$ cat src/rtl/alu_issue_stage.sv
// ALU issue stage: checks incoming instructions and drops illegal ones.
// Legal instructions wait in a small in-order queue and then move into
// an output register that drives the ALU operand and opcode ports.
// An instruction that arrives while both the queue and the output register
// are empty skips the queue. It appears on out_* one cycle after acceptance.
module alu_issue_stage #(
  parameter int DEPTH = 4
) (
  input  logic                   clk,
  input  logic                   rst,
  input  logic [15:0]            in_instr,
  input  logic                   in_valid,
  output logic                   in_ready,
  output logic [3:0]             out_op,
  output logic [3:0]             out_rs1,
  output logic [3:0]             out_rs2,
  output logic [3:0]             out_rs3,
  output logic                   out_valid,
  input  logic                   out_ready,
  output logic                   illegal,
  output logic [7:0]             illegal_count,
  output logic [7:0]             issue_count,
  output logic [$clog2(DEPTH):0] level
);

  localparam int AW = $clog2(DEPTH);
  localparam int LW = AW + 1;
  localparam logic [LW-1:0] DEPTH_L = LW'(DEPTH);

  logic [15:0]   mem_q [DEPTH];
  logic [AW-1:0] wr_ptr_q, wr_ptr_d;
  logic [AW-1:0] rd_ptr_q, rd_ptr_d;
  logic [LW-1:0] level_q, level_d;
  logic [15:0]   out_instr_q, out_instr_d;
  logic          out_valid_q, out_valid_d;
  logic          illegal_q, illegal_d;
  logic [7:0]    illegal_count_q, illegal_count_d;
  logic [7:0]    issue_count_q, issue_count_d;

  logic accept, op_illegal, acc_legal;
  logic out_xfer, loadable, q_empty;
  logic deq, bypass, enq;

  // Handshake decode. in_ready looks only at registered occupancy and rst,
  // never at out_ready, so a full queue stays closed for one cycle even
  // when it is being drained on the same edge.
  always_comb begin
    in_ready   = !rst && (level_q < DEPTH_L);
    accept     = in_valid && in_ready;
    op_illegal = (in_instr[15:12] >= 4'd1) && (in_instr[15:12] <= 4'd6);
    acc_legal  = accept && !op_illegal;
    out_xfer   = out_valid_q && out_ready;
    loadable   = !out_valid_q || out_xfer;
    q_empty    = (level_q == '0);
    deq        = loadable && !q_empty;
    bypass     = loadable && q_empty && acc_legal;
    enq        = acc_legal && !bypass;
  end

  // Next-state logic for the pointers, occupancy, output register and counters.
  always_comb begin
    wr_ptr_d        = wr_ptr_q;
    rd_ptr_d        = rd_ptr_q;
    level_d         = level_q;
    out_instr_d     = out_instr_q;
    out_valid_d     = out_valid_q;
    illegal_d       = accept && op_illegal;
    illegal_count_d = illegal_count_q;
    issue_count_d   = issue_count_q;

    if (enq) wr_ptr_d = wr_ptr_q + AW'(1);
    if (deq) rd_ptr_d = rd_ptr_q + AW'(1);

    case ({enq, deq})
      2'b10:   level_d = level_q + LW'(1);
      2'b01:   level_d = level_q - LW'(1);
      default: level_d = level_q;
    endcase

    // Fields keep their last value when nothing new is loaded.
    if (loadable) begin
      out_valid_d = deq || bypass;
      if (deq) begin
        out_instr_d = mem_q[rd_ptr_q];
      end else if (bypass) begin
        out_instr_d = in_instr;
      end
    end

    if (illegal_d && (illegal_count_q != 8'hFF)) illegal_count_d = illegal_count_q + 8'd1;
    if (out_xfer) issue_count_d = issue_count_q + 8'd1;
  end

  // Control and datapath registers, all cleared by synchronous reset.
  always_ff @(posedge clk) begin
    if (rst) begin
      wr_ptr_q        <= '0;
      rd_ptr_q        <= '0;
      level_q         <= '0;
      out_instr_q     <= '0;
      out_valid_q     <= 1'b0;
      illegal_q       <= 1'b0;
      illegal_count_q <= '0;
      issue_count_q   <= '0;
    end else begin
      wr_ptr_q        <= wr_ptr_d;
      rd_ptr_q        <= rd_ptr_d;
      level_q         <= level_d;
      out_instr_q     <= out_instr_d;
      out_valid_q     <= out_valid_d;
      illegal_q       <= illegal_d;
      illegal_count_q <= illegal_count_d;
      issue_count_q   <= issue_count_d;
    end
  end

  // Queue storage has no reset. Stale entries are never read, because
  // the pointers and occupancy are cleared.
  always_ff @(posedge clk) begin
    if (enq) mem_q[wr_ptr_q] <= in_instr;
  end

  assign out_op        = out_instr_q[15:12];
  assign out_rs1       = out_instr_q[11:8];
  assign out_rs2       = out_instr_q[7:4];
  assign out_rs3       = out_instr_q[3:0];
  assign out_valid     = out_valid_q;
  assign illegal       = illegal_q;
  assign illegal_count = illegal_count_q;
  assign issue_count   = issue_count_q;
  assign level         = level_q;

endmodule

$ cat config.mk
export PLATFORM = asap7
export DESIGN_NAME = alu_issue_stage
export DESIGN_NICKNAME = d
export VERILOG_FILES = /design/src/rtl/alu_issue_stage.sv
export SDC_FILE = /design/constraint.sdc
export NUM_CORES = 1
export LEC_CHECK = 0
export BUFFER_PORTS_ARGS = -buffer_cell BUFx2_ASAP7_75t_R
export CORE_MARGIN = 1.5
export CORE_UTILIZATION = 64
export CORNER = TC
export CTS_CLUSTER_DIAMETER = 8
export DETAILED_ROUTE_END_ITERATION = 8
export GPL_TIMING_DRIVEN = 0
export HOLD_SLACK_MARGIN = 10.0
export MAX_ROUTING_LAYER = M5
export PLACE_DENSITY = 0.89
export SLEW_MARGIN = 25
export SYNTH_ARGS = -nofsm -noshare
export SYNTH_HDL_FRONTEND = slang
export SYNTH_SLANG_ARGS = --single-unit
$ cat constraint.sdc
# times in ps, capacitances in fF
create_clock -name clk -period 780 [get_ports clk]
set_input_delay 39 -clock clk [delete_from_list [all_inputs] [get_ports clk]]
set_output_delay 39 -clock clk [all_outputs]
set_load 1 [all_outputs]
Word level (Yosys, flattened, before mapping)
Memories as Yosys holds them, arrays and structs flattened. A register that Yosys moved wholly into a read port is not among the register bits.
Index checks and enable logic that the tools add are counted.
Cells by class
  add/sub/neg operators: 6
  order comparisons: 3
  equal/unequal tests: 3
  muxes and demuxes: 7
  reduce and logical (&&, ||, !) cells: 22
Operators by type and width (count)
  2-to-1 mux 16 bit: 2
  adder 8 x 1 -> 8 bit (second input constant): 2
  logical AND 1 bit: 11
  inequality test 8 bit (second input constant): 1
  case mux 3 bit (2 select lines): 1
  zero test 1 bit: 5
  adder 2 x 1 -> 2 bit (second input constant): 2
  >= comparator 4 x 1 -> 1 bit (second input constant): 1
  <= comparator 4 x 3 -> 1 bit (second input constant): 1
  2-to-1 mux 2 bit: 2
  nonzero test 2 bit: 2
  adder 3 x 1 -> 3 bit (second input constant): 1
  zero test 3 bit: 1
  < comparator 3 bit (second input constant): 1
  subtractor 3 x 1 -> 3 bit (second input constant): 1
  == test 2 x 1 -> 1 bit (second input constant): 1
  == test 2 bit (second input constant): 1
  logical OR 1 bit: 2
  2-to-1 mux 1 bit: 2
  AND reduction 2 bit: 1
Word-level totals
  register bits: 41
  memory bits (writable): 64
  input port bits: 20
  output and inout bits: 38
  logic and storage cells: 50
  memories: 1
Memory list
  mem_q: words 4, bits a word 16, rd ports 1, clocked after Yosys merged registers in 1, wr ports 1, RTL line 30  | logic [15:0] mem_q [DEPTH];

Logic depth before layout (Yosys ltp)
  depth after elaboration: 9
  depth in mapped cells: 8
  depth with buffers taken out: 5

Worst setup path after synthesis
No wires, ideal clock.
  path kind: reg-to-reg
  start: reg level_q[2], in the netlist level[2]
  end: mem mem_q[1][0]
  library setup time: 17.5 ps
  arrival time: 264.1 ps
  required time: 762.5 ps
  path slack: 498.4 ps
  stages on the path, launching flop included: 9
  buffers on the path: 3
  period minus slack after synthesis: 281.6 ps
  cell sequence: DFFHQNx1 INVx4 OR3x1 BUFx6f OR5x1 BUFx6f BUFx12f NAND2x1 OA21x2
On the way
  word-level cells in the longest chain between the ends: 9
  elaborated cells on any way between the ends: 11
  classes of those cells: order compare (1); mux (2); reduce/logical (8)
Ends and longest elaborated chain
  start: declaration: RTL line 33  | logic [LW-1:0] level_q, level_d;
  start signal: assignment: RTL line 108  | level_q <= level_d;
  < comparator 3 bit: RTL line 48  | in_ready = !rst && (level_q < DEPTH_L);
  logical AND 1 bit: RTL line 48
  logical AND 1 bit: RTL line 49  | accept = in_valid && in_ready;
  logical AND 1 bit: RTL line 51  | acc_legal = accept && !op_illegal;
  logical AND 1 bit: RTL line 56  | bypass = loadable && q_empty && acc_legal;
  zero test 1 bit: RTL line 57  | enq = acc_legal && !bypass;
  logical AND 1 bit *: RTL line 57
  2-to-1 mux 1 bit *: RTL line 120  | if (enq) mem_q[wr_ptr_q] <= in_instr;
  2-to-1 mux 1 bit (not written as such) *: RTL line 120
  end: declaration: RTL line 30
Every way passes the cells marked *; elsewhere a longest branch is shown, timed or not.

Worst setup path after layout
  start: reg level_q[2], in the netlist level[2]
  end: reg out_instr_q[5]
On the way
  word-level cells in the longest chain between the ends: 7
  elaborated cells on any way between the ends: 12
  classes of those cells: order compare (1); mux (1); reduce/logical (10)
Ends and longest elaborated chain
  < comparator 3 bit: RTL line 48
  logical AND 1 bit: RTL line 48
  logical AND 1 bit: RTL line 49
  logical AND 1 bit: RTL line 51
  logical AND 1 bit: RTL line 56
  nonzero test 2 bit (no source line)
  AND reduction 2 bit (no source line)
  end signal: assignment: RTL line 109  | out_instr_q <= out_instr_d;
  end: declaration: RTL line 34  | logic [15:0] out_instr_q, out_instr_d;
Several ways; a longest one is shown, not always the timed one.
A chain may end at the register's enable or synchronous reset.

==> impl_metrics.json <==
{
  "setup_viol": 0,
  "max_slew_margin_pct": 77.7,
  "instances_no_fill": 724,
  "grt_usage_pct": 11.7,
  "final_hold_viol_count": 0,
  "tns_ps": 0,
  "worst_slew_pin_slew_ps": 71.4,
  "nets": 661,
  "min_period_over_period_pct": 39.8,
  "synth_top_area_share_pct": 42.5,
  "synth_nets": 575,
  "path_cells": "AND3x1 > OR2x2 > BUFx2 > AND3x2 > BUFx3 > AO22x2",
  "crit_type": "flip-flop to flip-flop",
  "place_ws_ps": 470,
  "synth-warning-count": 1,
  "gp_congestion": 0.605,
  "start_util_pct": 65.3,
  "r2r_cells": 6,
  "hold_path_class": "input pin to flip-flop",
  "r2r_start": "level[2]$_SDFFE_PP0P_",
  "die_y_um": 13.7,
  "min_period_ps": 311,
  "ios": 58,
  "postSynthRegisterBits": 107,
  "critPathArrivalTime_ps": 365,
  "p_leak_nw": 86.3,
  "antenna_left": 0,
  "drt_iter0_markers": 127,
  "drv_cap": 0,
  "firstDrtPassIters": 4,
  "synth_cell_types": 31,
  "ys_seq_area_share_pct": 42.5,
  "clk_latency_ps": 66,
  "cts_tree": "done",
  "cts_max_level": 3,
  "ir_drop_mv": 2.74,
  "routed_wirelength_mm": 1.39,
  "row_count": 39,
  "p_per_area_mw_per_mm2": 4670,
  "die_w_um": 13.7,
  "grt_pass1_vias": 4798,
  "critPathCaptureType": "flip-flop",
  "ys_async_sr_fraction_pct": 0,
  "rsz0062_at_grt": "no",
  "critPathLaunchType": "flip-flop",
  "vias": 5041,
  "cts.repair.resized": 0,
  "n_antenna_cell": 0,
  "reg2reg_to": "out_instr_q[5]$_SDFFE_PP0P_",
  "place_inst": 689,
  "numCtsBuffers": 9,
  "min_to": "mem_q[2][9]$_DFFE_PP_",
  "core_um2": 113,
  "yosys_most_used_dff": "DFFHQNx1",
  "r2r_setup_slack_ps": 469,
  "finalMaxSlewViolations": 0,
  "max_freq_ghz": 3.22,
  "grt_start_max_net_pins": 17,
  "synthTopCellsByArea": "DFFHQNx1 (42%), NAND2x1 (12%), OA21x2 (12%)",
  "routedWlPerCell_um": 1.92,
  "via_per_inst": 6.96,
  "required_ps": 835,
  "fillers": 540,
  "cts_root_buffer": "BUFx4",
  "avgSynthCellArea_um2": 0.132,
  "worst_slack_ps": 469,
  "cts_sinks": 107,
  "synth.largest_area_cell": "DFFHQNx1",
  "whs_ps": 16.0,
  "postCtsSetupBuffers": 0,
  "final_util_pct": 74.1,
  "slowest_stage": "DFFHQNx1",
  "max_stage_delay_ps": 84,
  "port-buffer-count": 56,
  "clockBufferDepth": 2,
  "status": "finished clean",
  "clkTransAtPathRegs_ps": 30,
  "min_from": "in_instr[9]",
  "dp_hpwl_um": 996,
  "netlist_instances": 555,
  "drive_gt1_share_pct": 43.7,
  "cts_hold_buffers": 19,
  "grt_pass1_wl_mm": 2.26,
  "crit_path_max_fanout": 10,
  "grt_remaining_overflow": 0,
  "fin_worst_skew_ps": 4.23,
  "remaining_drc_errors": 0,
  "syn-cell-area_um2": 73.5,
  "hold_depth": 3,
  "syn2layout_area_growth_pct": 13.5,
  "die_area_um2": 188
}
==> routing by layer <==
metal	global-route usage (%)	vias to the layer above	routed length [µm]
M3	18.2	273	683
M6	-	0	0
M4	1.86	43	112
M1	-	2003	-
M5	2.65	0	39
M7	-	-	0
M2	21.0	2722	552
==> sequential cells by signal, indices dropped and copies added, names as in the netlist, named ones only <==
name and flops:
level 3, illegal_count 8, out_valid 1, rd_ptr_q 2, illegal 1, wr_ptr_q 2, out_instr_q 16, issue_count 8
mem_q 64
==> area by class of cell <==
class | instances | area, µm² | share of cell area (%)
clock inverters | 1 | 0.0729 | 0.0874
inverters | 78 | 3.46 | 4.14
multi-input cells | 334 | 34.0 | 40.8
flip-flops and latches | 107 | 31.2 | 37.4
well taps | 78 | 2.27 | 2.73
plain buffers | 36 | 4.84 | 5.80
repair buffers | 75 | 5.47 | 6.55
clock buffers | 15 | 2.11 | 2.53
==> worst max-delay path by stage <==
stage                     slack [ps]  cells past startpoint                           to                  start
after floorplan                  498                      8        mem_q[1][0]$_DFFE_PP_  level[2]$_SDFFE_PP0P_
after global placement           474                      6  out_instr_q[8]$_SDFFE_PP0P_  level[2]$_SDFFE_PP0P_
after detailed placement         470                      6  out_instr_q[8]$_SDFFE_PP0P_  level[2]$_SDFFE_PP0P_
after CTS                        470                      6  out_instr_q[5]$_SDFFE_PP0P_  level[2]$_SDFFE_PP0P_
after global routing             458                      6  out_instr_q[5]$_SDFFE_PP0P_  level[2]$_SDFFE_PP0P_
final                            469                      6  out_instr_q[5]$_SDFFE_PP0P_  level[2]$_SDFFE_PP0P_
==> synth_stat cells (all sizes together), types with 7 or more instances <==
cell type / n
AND3: 14
AO22: 16
DFFHQN: 107
OA211: 33
OR3: 10
INV: 78
NAND2: 100
AND2: 11
AOI21: 7
XNOR2: 7
AO21: 20
OA21: 83
BUF: 36
==> per-stage QoR <==
stage / area (µm²) / total power [mW]
global placement: 79.9 / 0.289
global route: 83.4 / 0.399
detailed placement: 79.9 / 0.290
CTS: 83.4 / 0.389
finish: 83.4 / 0.389
floorplan: 73.5 / 0.277
==> cells by family (layout without fill, tap and decap cells) <==
group / count (synthesis) / after routing / share of synthesized area (%)
DFF: 107 / 107 / 42.5
and+or+nand+nor: 161 / 161 / 20.1
xor gates and xnor gates: 8 / 8 / 1.75
AOI/OAI and AO/OA: 165 / 165 / 24.4
buffers and inverters: 114 / 205 / 11.3
==> cells in the final DEF (no fill, tap or decap), types with 3 or more instances in the layout <==
cell,instances
AOI21x1,7
AND3x1,12
AND2x2,11
NAND2x1,100
AO21x1,20
BUFx3,3
DFFHQNx1,107
OAI21x1,4
AO22x2,11
OA21x2,83
NOR2x1,4
BUFx12f,8
XNOR2x2,7
OR2x2,6
BUFx4,9
OR4x1,3
BUFx4f,8
INVx1,77
NOR3x1,4
OR5x1,6
OR3x1,10
AO22x1,5
BUFx2,89
OA211x2,33
BUFx6f,6
==> critical path, delay by kind of cell, from the launching register on <==
kind / cells / cell delay (ps)
AND/OR/NAND/NOR: 3 / 119
AO/OA/AOI/OAI: 1 / 27
buffers and inverters: 2 / 65
flip-flops: 1 / 84
==> report_power, final <==
group,internal (mW),total (mW),switching [mW]
logic,0.0514,0.0819,0.0304
registers,0.190,0.203,0.0131
clock network,0.0518,0.104,0.0521
Power figures use the tool's default switching activity.
